==> src/rtl/sort_pkg.sv <==
// Shared types for the sorting-bin job scheduler: bin codes, FSM states and the move command.
package sort_pkg;

    typedef enum logic [1:0] {
        BIN_NONE    = 2'd0,
        BIN_METAL   = 2'd1,
        BIN_PLASTIC = 2'd2,
        BIN_GLASS   = 2'd3
    } bin_t;

    typedef enum logic [1:0] {
        D_IDLE,
        D_WINDOW,
        D_CLASSIFY,
        D_HOLD
    } detect_state_t;

    typedef enum logic [1:0] {
        I_IDLE,
        I_OFFER,
        I_WAIT
    } issue_state_t;

    typedef struct packed {
        logic [15:0] steps;
        logic        dir;
        bin_t        bin;
    } move_cmd_t;

    // Capacitive presence is implied; inductive-without-photo is an unknown item and is rejected.
    function automatic bin_t classify(input logic cap, input logic ind, input logic photo);
        bin_t b;
        b = BIN_NONE;
        if (cap) begin
            case ({ind, photo})
                2'b11:   b = BIN_METAL;
                2'b01:   b = BIN_PLASTIC;
                2'b00:   b = BIN_GLASS;
                default: b = BIN_NONE;
            endcase
        end
        return b;
    endfunction

endpackage

==> src/rtl/sort_job_scheduler_if.sv <==
// Move-command handshake between the scheduler and the stepper executor.
interface sort_job_scheduler_if;
    import sort_pkg::*;

    logic        move_valid;
    logic        move_ready;
    logic [15:0] move_steps;
    logic        move_dir;
    bin_t        move_bin;
    logic        move_done;

    modport master (
        output move_valid, move_steps, move_dir, move_bin,
        input  move_ready, move_done
    );

    modport slave (
        input  move_valid, move_steps, move_dir, move_bin,
        output move_ready, move_done
    );

endinterface

==> src/rtl/sort_job_fifo.sv <==
// Synchronous FIFO of bin codes; a push into a full FIFO is accepted when a pop happens in the same cycle.
module sort_job_fifo
    import sort_pkg::*;
#(
    parameter int DEPTH = 4
) (
    input  logic                   clk,
    input  logic                   rst,
    input  logic                   push,
    input  logic                   pop,
    input  bin_t                   din,
    output bin_t                   head,
    output logic                   full,
    output logic                   empty,
    output logic [$clog2(DEPTH):0] count
);

    localparam int AW = $clog2(DEPTH);

    bin_t           mem [DEPTH];
    logic [AW-1:0]  wr_ptr;
    logic [AW-1:0]  rd_ptr;
    logic           push_ok;
    logic           pop_ok;

    assign full    = (count == (AW+1)'(DEPTH));
    assign empty   = (count == '0);
    assign push_ok = push && (!full || pop);
    assign pop_ok  = pop && !empty;
    assign head    = mem[rd_ptr];

    always_ff @(posedge clk) begin
        if (push_ok) mem[wr_ptr] <= din;
    end

    always_ff @(posedge clk or posedge rst) begin
        if (rst) begin
            wr_ptr <= '0;
            rd_ptr <= '0;
            count  <= '0;
        end else begin
            if (push_ok) wr_ptr <= wr_ptr + 1'b1;
            if (pop_ok)  rd_ptr <= rd_ptr + 1'b1;
            case ({push_ok, pop_ok})
                2'b10:   count <= count + 1'b1;
                2'b01:   count <= count - 1'b1;
                default: count <= count;
            endcase
        end
    end

endmodule

==> src/rtl/sort_job_scheduler.sv <==
// Sensor classification and one-at-a-time move issue for the sorting-bin stepper.
// detect FSM:  D_IDLE     | waiting for capacitive detect
//              D_WINDOW   | accumulating sticky sensor flags
//              D_CLASSIFY | one cycle: classify and push (or flag overflow)
//              D_HOLD     | wait for capacitive release before re-arming
// issue FSM:   I_IDLE     | nothing offered
//              I_OFFER    | command offered, payload held until ready
//              I_WAIT     | command accepted, waiting for done
module sort_job_scheduler
    import sort_pkg::*;
#(
    parameter int SYNC_STAGES   = 2,
    parameter int WINDOW_CYC    = 1000,
    parameter int FIFO_DEPTH    = 4,
    parameter int STEPS_METAL   = 300,
    parameter int STEPS_PLASTIC = 300,
    parameter int STEPS_GLASS   = 1000
) (
    input  logic                        clk,
    input  logic                        rst,
    input  logic                        capacitive,
    input  logic                        inductive,
    input  logic                        photo,
    sort_job_scheduler_if.master        move,
    output logic                        busy,
    output logic [$clog2(FIFO_DEPTH):0] fifo_count,
    output logic                        overflow
);

    localparam int CW = $clog2(WINDOW_CYC + 1);

    logic [SYNC_STAGES-1:0] cap_sync, ind_sync, photo_sync;
    logic                   cap_s, ind_s, photo_s;

    detect_state_t  d_state, d_next;
    issue_state_t   i_state, i_next;
    logic [CW-1:0]  win_cnt;
    logic           win_tc;
    logic           flag_cap, flag_ind, flag_photo;
    bin_t           cls_bin;
    logic           push, pop, ovf_set, load_cmd;
    logic           fifo_full, fifo_empty;
    bin_t           fifo_head;
    move_cmd_t      cmd_q;

    function automatic move_cmd_t decode(input bin_t b);
        move_cmd_t c;
        c = '0;
        c.bin = b;
        case (b)
            BIN_METAL:   begin c.steps = 16'(STEPS_METAL);   c.dir = 1'b0; end
            BIN_PLASTIC: begin c.steps = 16'(STEPS_PLASTIC); c.dir = 1'b1; end
            BIN_GLASS:   begin c.steps = 16'(STEPS_GLASS);   c.dir = 1'b0; end
            default:     c = '0;
        endcase
        return c;
    endfunction

    // Capacitive is active-low, so its chain idles high.
    always_ff @(posedge clk or posedge rst) begin
        if (rst) begin
            cap_sync   <= '1;
            ind_sync   <= '0;
            photo_sync <= '0;
        end else begin
            cap_sync   <= {cap_sync[SYNC_STAGES-2:0], capacitive};
            ind_sync   <= {ind_sync[SYNC_STAGES-2:0], inductive};
            photo_sync <= {photo_sync[SYNC_STAGES-2:0], photo};
        end
    end

    assign cap_s   = cap_sync[SYNC_STAGES-1];
    assign ind_s   = ind_sync[SYNC_STAGES-1];
    assign photo_s = photo_sync[SYNC_STAGES-1];
    assign win_tc  = (win_cnt == '0);
    assign cls_bin = classify(flag_cap, flag_ind, flag_photo);

    always_ff @(posedge clk or posedge rst) begin
        if (rst) begin
            d_state    <= D_IDLE;
            i_state    <= I_IDLE;
            win_cnt    <= '0;
            flag_cap   <= 1'b0;
            flag_ind   <= 1'b0;
            flag_photo <= 1'b0;
            overflow   <= 1'b0;
            cmd_q      <= '0;
        end else begin
            d_state <= d_next;
            i_state <= i_next;
            if (d_state == D_IDLE && !cap_s) begin
                flag_cap   <= 1'b1;
                flag_ind   <= ind_s;
                flag_photo <= photo_s;
                win_cnt    <= CW'(WINDOW_CYC - 1);
            end else if (d_state == D_WINDOW) begin
                flag_cap   <= flag_cap | ~cap_s;
                flag_ind   <= flag_ind | ind_s;
                flag_photo <= flag_photo | photo_s;
                if (!win_tc) win_cnt <= win_cnt - 1'b1;
            end
            if (ovf_set)  overflow <= 1'b1;
            if (load_cmd) cmd_q    <= decode(fifo_head);
        end
    end

    always_comb begin
        i_next   = i_state;
        pop      = 1'b0;
        load_cmd = 1'b0;
        case (i_state)
            I_IDLE:  if (!fifo_empty) begin
                         i_next   = I_OFFER;
                         load_cmd = 1'b1;
                     end
            I_OFFER: if (move.move_ready) begin
                         pop    = 1'b1;
                         i_next = I_WAIT;
                     end
            I_WAIT:  if (move.move_done) i_next = I_IDLE;
            default: i_next = I_IDLE;
        endcase
    end

    always_comb begin
        d_next  = d_state;
        push    = 1'b0;
        ovf_set = 1'b0;
        case (d_state)
            D_IDLE:     if (!cap_s) d_next = D_WINDOW;
            D_WINDOW:   if (win_tc) d_next = D_CLASSIFY;
            D_CLASSIFY: begin
                d_next = D_HOLD;
                if (cls_bin != BIN_NONE) begin
                    if (fifo_full && !pop) ovf_set = 1'b1;
                    else                   push    = 1'b1;
                end
            end
            D_HOLD:     if (cap_s) d_next = D_IDLE;
            default:    d_next = D_IDLE;
        endcase
    end

    sort_job_fifo #(.DEPTH(FIFO_DEPTH)) u_fifo (
        .clk   (clk),
        .rst   (rst),
        .push  (push),
        .pop   (pop),
        .din   (cls_bin),
        .head  (fifo_head),
        .full  (fifo_full),
        .empty (fifo_empty),
        .count (fifo_count)
    );

    assign move.move_valid = (i_state == I_OFFER);
    assign move.move_steps = cmd_q.steps;
    assign move.move_dir   = cmd_q.dir;
    assign move.move_bin   = cmd_q.bin;
    assign busy            = (i_state == I_WAIT);

endmodule
==> src/flat_wrapper.sv <==
// flat-port wrapper written by rule: the top's interface ports become plain ports
module sort_job_scheduler_flat import sort_pkg::*;
#(
    parameter int SYNC_STAGES   = 2,
    parameter int WINDOW_CYC    = 1000,
    parameter int FIFO_DEPTH    = 4,
    parameter int STEPS_METAL   = 300,
    parameter int STEPS_PLASTIC = 300,
    parameter int STEPS_GLASS   = 1000
)
  (clk, rst, capacitive, inductive, photo, busy, fifo_count, overflow, move_move_valid, move_move_steps, move_move_dir, move_move_bin, move_move_ready, move_move_done);
  sort_job_scheduler_if move_i ();
  input  logic clk;
  input  logic rst;
  input  logic capacitive;
  input  logic inductive;
  input  logic photo;
  output logic busy;
  output logic [$clog2(FIFO_DEPTH):0] fifo_count;
  output logic overflow;
  output wire logic [$bits(move_i.move_valid)-1:0] move_move_valid;
  output wire logic [$bits(move_i.move_steps)-1:0] move_move_steps;
  output wire logic [$bits(move_i.move_dir)-1:0] move_move_dir;
  output wire logic [$bits(move_i.move_bin)-1:0] move_move_bin;
  input wire logic [$bits(move_i.move_ready)-1:0] move_move_ready;
  input wire logic [$bits(move_i.move_done)-1:0] move_move_done;
  assign move_move_valid = move_i.move_valid;
  assign move_move_steps = move_i.move_steps;
  assign move_move_dir = move_i.move_dir;
  assign move_move_bin = move_i.move_bin;
  assign move_i.move_ready = move_move_ready;
  assign move_i.move_done = move_move_done;
  sort_job_scheduler #(.SYNC_STAGES(SYNC_STAGES), .WINDOW_CYC(WINDOW_CYC), .FIFO_DEPTH(FIFO_DEPTH), .STEPS_METAL(STEPS_METAL), .STEPS_PLASTIC(STEPS_PLASTIC), .STEPS_GLASS(STEPS_GLASS)) u_core (.clk(clk), .rst(rst), .capacitive(capacitive), .inductive(inductive), .photo(photo), .move(move_i), .busy(busy), .fifo_count(fifo_count), .overflow(overflow));
endmodule
==> config.mk <==
export PLATFORM = ihp-sg13g2
export DESIGN_NAME = sort_job_scheduler_flat
export DESIGN_NICKNAME = d
export VERILOG_FILES = /design/src/rtl/sort_pkg.sv /design/src/rtl/sort_job_scheduler_if.sv /design/src/rtl/sort_job_fifo.sv /design/src/rtl/sort_job_scheduler.sv /design/src/flat_wrapper.sv
export SDC_FILE = /design/constraint.sdc
export NUM_CORES = 1
export LEC_CHECK = 0
export BUFFER_PORTS_ARGS = -buffer_cell sg13g2_buf_1
export CORE_MARGIN = 22
export CORE_UTILIZATION = 40
export DETAILED_ROUTE_END_ITERATION = 10
export GPL_TIMING_DRIVEN = 0
export PLACE_DENSITY = 0.59
export SYNTH_ARGS = -nofsm -noshare
export SYNTH_HDL_FRONTEND = slang
export SYNTH_HIERARCHICAL = 1
export SYNTH_SLANG_ARGS = --single-unit
==> constraint.sdc <==
create_clock -name clk -period 1.8 [get_ports clk]
set_input_delay 0.18 -clock clk [delete_from_list [all_inputs] [get_ports clk]]
set_output_delay 0.18 -clock clk [all_outputs]
set_load 0.05 [all_outputs]
==> flow_summary.toml, run 1 <==
[drt]
drtPass1Iterations = 4
drtIter0Drc = 27
drc = 0
antenna_left = 0
wl_metal2_um = 3175
wl_metal3_um = 3048
routed_wl_um = 6247
metal4_wirelength_um = 24
routedWlPerCell_um = 22.23
via_per_inst = 5.804
dr_total_vias = 1631

[yosys]
synth_area_leaders = "dfrbpq_1 (56%), mux2_1 (5.0%), o21ai_1 (4.3%)"
ys_types = 34
yosys.area.top_type = "dfrbpq_1"
ys_seq_area_share_pct = 55.53
syn_area_mm2 = 0.003970
synth_seq_cells = 45
synth_top_area_share_pct = 55.53
syn_avg_cell_area_um2 = 18.05
yosys_warnings = 5
synth_cells = 220

[critical_path]
ff2ff_setup_slack_ns = 0.16
worstSetupStartpointType = "flop"
crit_required_ns = 1.91
reg2reg_depth = 8
endpoint_kind = "flop"
crit_type = "reg -> reg"
crit_chain = "buf_1, buf_1, and4_1, nor2b_1, buf_2, buf_1, nand4_1, mux2_1"
slowest_delay_ns = 0.23
worstReg2RegEnd = "u_core/u_fifo/mem[0][0]"
arrival_ns = 1.76
crit_path_max_fanout = 8
r2r_start = "u_core/d_state[1]"
path_common_cell = "buf_1"
slowest_stage = "nand4_1"

[cells_and_area]
num-nets-final = 287
nFillCells = 599
layout_commonest_cell = "buf_1"
drive_above_1_share_pct = 6.050
syn_to_final_growth_pct = 12.66
mostFrequentLayoutCells = "buf_1 (48), dfrbpq_1 (45), inv_1 (20), o21ai_1 (19), nor2_1 (14)"
antennaDiodeCount = 0

[timing]
slew_headroom_pct = 88.55
setup_ws_ns = 0.1551
tns_ns = 0
post-route-period-util_pct = 91.38
worstMarginPinSlew_ns = 0.2871
fmax_mhz = 607.9
finalSetupViolCount = 0
drv_fanout = 0
fin_skew_ns = 0.005241
period_needed_ns = 1.645
rsz0062_at_grt = "no"
maxSlewViolCount = 0
hold_viol = 0

[hold_path]
min_to = "u_core/ind_sync[0]"
min_from = "inductive"
hold_depth = 1
hold_class = "in -> reg"

[grt]
antenna_found_initial = 0
grt_max_degree = 9
grt_pass1_wl_um = 10020
grt_pass1_vias = 1678
grt_overflow_total = 0
grt_util_all_layers_pct = 4.424

[place]
dp_slack_ns = 0.1848
portBuffers = 22
dp_hpwl_um = 4831
place_congestion = 0.5166

[job]
cap_viol_max_count = 0

[clock_network]
cts_buffers = 9
clk_pin_slew_ns = 0.05
postCtsSetupRepairBufs = 0
cts_tree = "built"
cts_resized = 0
h-tree-depth = 3
clk_latency_ns = 0.23
hold_buffers = 0
clockBufferDepth = 2
cts_num_sinks = 45
cts_root_buffer = "buf_4"

[floorplan]
ioPinCount = 32
core_mm2 = 0.009765
taps = 0
dieArea_mm2 = 0.02063
die_x_um = 143.6
rows = 26
die_h_um = 143.6
initial_utilization_pct = 40.65

[power_and_ir_drop]
p_leak_nw = 344.3
power_density_mw_per_mm2 = 485.2
peakVddDrop_uv = 4034
design_power_total_w = 0.002170

[outcome]
outcome = "finished clean"
worst max-delay path, delay by kind of cell, from the launching register on:
kind	cells	cell delay, ns
AND/OR/NAND/NOR	3	0.58
buffers and inverters	4	0.56
flip-flops	1	0.22
multiplexers	1	0.18
cells by family after synthesis:
family / Yosys count / synth area share [%]
AOI/OAI and AO/OA: 36 / 8.909
other: 2 / 0.3656
DFF: 45 / 55.53
xor gates and xnor gates: 6 / 2.194
buffers and inverters: 33 / 5.485
muxes: 13 / 6.947
and+or+nand+nor: 85 / 20.57
where the power goes:
part / switching, W / total, W / internal (W)
Combinational: 0.000126 / 0.000213 / 0.0000870
Sequential: 0.0000786 / 0.00155 / 0.00147
Clock: 0.000215 / 0.000404 / 0.000189
Total: 0.000419 / 0.00217 / 0.00175
layout make-up:
cell class / count / area (um^2) / share of cell area, %
clock inverters: 3 / 16.33 / 0.3651
multi-input cells: 140 / 1533 / 34.28
tie cells: 17 / 123.4 / 2.759
inverters: 17 / 92.53 / 2.069
plain buffers: 16 / 125.2 / 2.799
flip-flops and latches: 45 / 2205 / 49.29
repair buffers: 34 / 246.8 / 5.517
clock buffers: 9 / 130.6 / 2.921
per-stage QoR:
step,hold WS [ns],cell area [um^2],instances,utilization [%]
finish,0.03470,4473,281,45.80
global route,0.01106,4473,281,45.80
CTS,0.02546,4473,281,45.80
detailed placement,0.1842,4326,269,44.30
global placement,0.1851,4238,257,43.40
floorplan,0.1836,4079,235,-
Yosys cell counts, drive strengths merged:
cell type	count
o21ai	19
and2	5
buf	16
a221oi	1
mux2	11
nor2b	11
a21o	4
nand3	13
a22oi	4
or2	2
and4	5
mux4	2
or3	2
a21oi	8
and3	1
xnor2	4
nor3	6
nand2b	6
nand4	5
nand2	11
nor2	15
tiehi	1
xor2	2
tielo	1
dfrbpq	45
inv	17
nand3b	1
or4	2
routing by layer:
layer | track usage [%] | up-vias | share of wire, %
Metal3 | 7.356 | 11 | 49
Metal4 | 0 | 0 | 0.38
Metal2 | 10.74 | 733 | 51
Metal1 | - | 887 | -
Metal5 | 0 | - | 0
registers in the layout (all words and copies together), names as in the netlist, 2 cells and up:
name,flops
u_core/u_fifo/rd_ptr,2
u_core/u_fifo/wr_ptr,2
u_core/d_state,2
u_core/move.move_bin,2
u_core/u_fifo/count,3
u_core/ind_sync,2
u_core/win_cnt,10
u_core/u_fifo/mem,8
u_core/photo_sync,2
u_core/move.move_steps,3
u_core/cap_sync,2
u_core/i_state,2
worst max-delay path by stage:
stage                       from                 endpoint  slack (ns)
6_report       u_core/d_state[1]  u_core/u_fifo/mem[0][0]        0.16
2_1_floorplan  u_core/i_state[0]  u_core/u_fifo/mem[1][1]        0.28
3_5_place_dp   u_core/d_state[1]  u_core/u_fifo/mem[0][0]        0.18
4_1_cts        u_core/d_state[1]  u_core/u_fifo/mem[0][0]        0.18
3_3_place_gp   u_core/d_state[1]  u_core/u_fifo/mem[1][0]        0.37
5_1_grt        u_core/d_state[1]  u_core/u_fifo/mem[0][0]        0.05
Power figures use the tool's default switching activity.
==> inputs of run 2 (changes only) <==
- REMOVE_ABC_BUFFERS: unset -> 1
==> flow_summary.toml, run 2 (synthesized netlist as in run 1, its figures left out) <==
[critical_path]
critPathBufInv = 3
crit_path_max_fanout = 8
arrival_ns = 1.68
crit_required_ns = 1.90
endpoint_kind = "flop"
ff2ff_setup_slack_ns = 0.22
worstSetupStartpointType = "flop"
slowest_delay_ns = 0.20
cp_top_family = "simple AND/OR/NAND/NOR gates"
path_common_cell = "nor2b_1"
startpoint = "u_core/d_state[0]"
r2r_start = "u_core/d_state[0]"
worstReg2RegEnd = "u_core/u_fifo/count[1]"
crit_chain = "buf_1, inv_1, and4_1, nor2b_1, buf_2, nor2b_1, and2_1, a21oi_1, o21ai_1"
reg2reg_depth = 9
crit_type = "reg -> reg"
slowest_stage = "dfrbpq_1"

[floorplan]
initial_utilization_pct = 40.65
die_h_um = 143.6
rows = 26
ioPinCount = 32
taps = 0
die_x_um = 143.6
dieArea_mm2 = 0.02063
core_mm2 = 0.009765

[grt]
grt_overflow_total = 0
grt_max_degree = 9
grt.metal3_usage_pct = 7.180
grt_util_all_layers_pct = 4.203
grt_pass1_wl_um = 9388
grt-busiest-layer = "Metal2"
use_metal2_pct = 9.949
antenna_found_initial = 0
use_metal4_pct = 0
grt_pass1_vias = 1652

[drt]
routed_wl_um = 5939
drc = 0
routedWlPerCell_um = 22.41
dr_total_vias = 1540
via_per_inst = 5.811
drtIter0Drc = 69
drtPass1Iterations = 4
antenna_left = 0

[timing]
worstMarginPinSlew_ns = 0.2765
fin_skew_ns = 0.004080
period_needed_ns = 1.580
fmax_mhz = 632.8
maxSlewViolCount = 0
slew_headroom_pct = 88.97
drv_fanout = 0
hold_viol = 0
whs_ns = 0.03056
rsz0062_at_grt = "no"
tns_ns = 0
finalSetupViolCount = 0
post-route-period-util_pct = 87.79

[clock_network]
cts_buffers = 9
cts_root_buffer = "buf_4"
clk_latency_ns = 0.23
cts_num_sinks = 45
clk_pin_slew_ns = 0.04
h-tree-depth = 3
clockBufferDepth = 2
hold_buffers = 0
cts_tree = "built"

[cells_and_area]
largest_register_ffs = 10
num-nets-final = 271
fin_util_pct = 44.54
mostFrequentLayoutCells = "dfrbpq_1 (45), buf_1 (33), inv_1 (20), o21ai_1 (19), nor2_1 (14)"
largest-register = "u_core/win_cnt"
drive_above_1_share_pct = 6.038
reg.largest.list = "u_core/win_cnt (10), u_core/u_fifo/mem (8)"
syn_to_final_growth_pct = 9.552
nFillCells = 589
layout_commonest_cell = "dfrbpq_1"
antennaDiodeCount = 0

[power_and_ir_drop]
peakVddDrop_uv = 5789
design_power_total_w = 0.002155
p_leak_nw = 355.4
power_density_mw_per_mm2 = 495.5

[job]
cap_viol_max_count = 0

[hold_path]
min_to = "u_core/photo_sync[0]"
hold_class = "in -> reg"
hold_depth = 1
min_from = "photo"

[place]
dp_hpwl_um = 4552
portBuffers = 22
place_congestion = 0.5266

[outcome]
outcome = "finished clean"
run 2: layer usage:
| metal | vias up | wire (um) |
|---|---|---|
| Metal1 | 858 | - |
| Metal2 | 671 | 3000 |
| Metal3 | 11 | 2911 |
| Metal4 | 0 | 27 |
| Metal5 | - | 0 |
run 2: stage by stage:
| stage | std cells | worst slack, ns | instance area, um^2 |
|---|---|---|---|
| global route | 265 | 0.05608 | 4349 |
| global placement | 241 | 0.2365 | 4113 |
| CTS | 265 | 0.1713 | 4347 |
| finish | 265 | 0.2198 | 4349 |
| floorplan | 219 | 0.1261 | 3954 |
| detailed placement | 253 | 0.1936 | 4200 |
run 2: cell type report:
cell class,count,area [um^2],share of cell area (%)
flip-flops and latches,45,2205,50.69
multi-input cells,140,1533,35.25
repair buffers,34,248.6,5.715
clock buffers,9,130.6,3.004
tie cells,17,123.4,2.837
inverters,17,92.53,2.128
clock inverters,3,16.33,0.3755
run 2: how the worst max path moves through the flow:
stage	to	slack, ns	cells after the start
after global routing	u_core/u_fifo/count[1]	0.06	9
after floorplan	u_core/u_fifo/count[1]	0.13	8
final	u_core/u_fifo/count[1]	0.22	9
after global placement	u_core/u_fifo/count[1]	0.24	7
after detailed placement	u_core/u_fifo/count[1]	0.19	9
after CTS	u_core/u_fifo/count[1]	0.17	9
run 2: what timing repair did:
action	in CTS	in global routing
setup buffers	0	0
endpoints found under the setup margin	0	1
resized for setup	0	1
run 2: where the power goes:
group | internal, W | switching [W]
sequential | 0.00147 | 0.0000745
combinational | 0.0000835 | 0.000121
clock | 0.000189 | 0.000212
total | 0.00175 | 0.000408
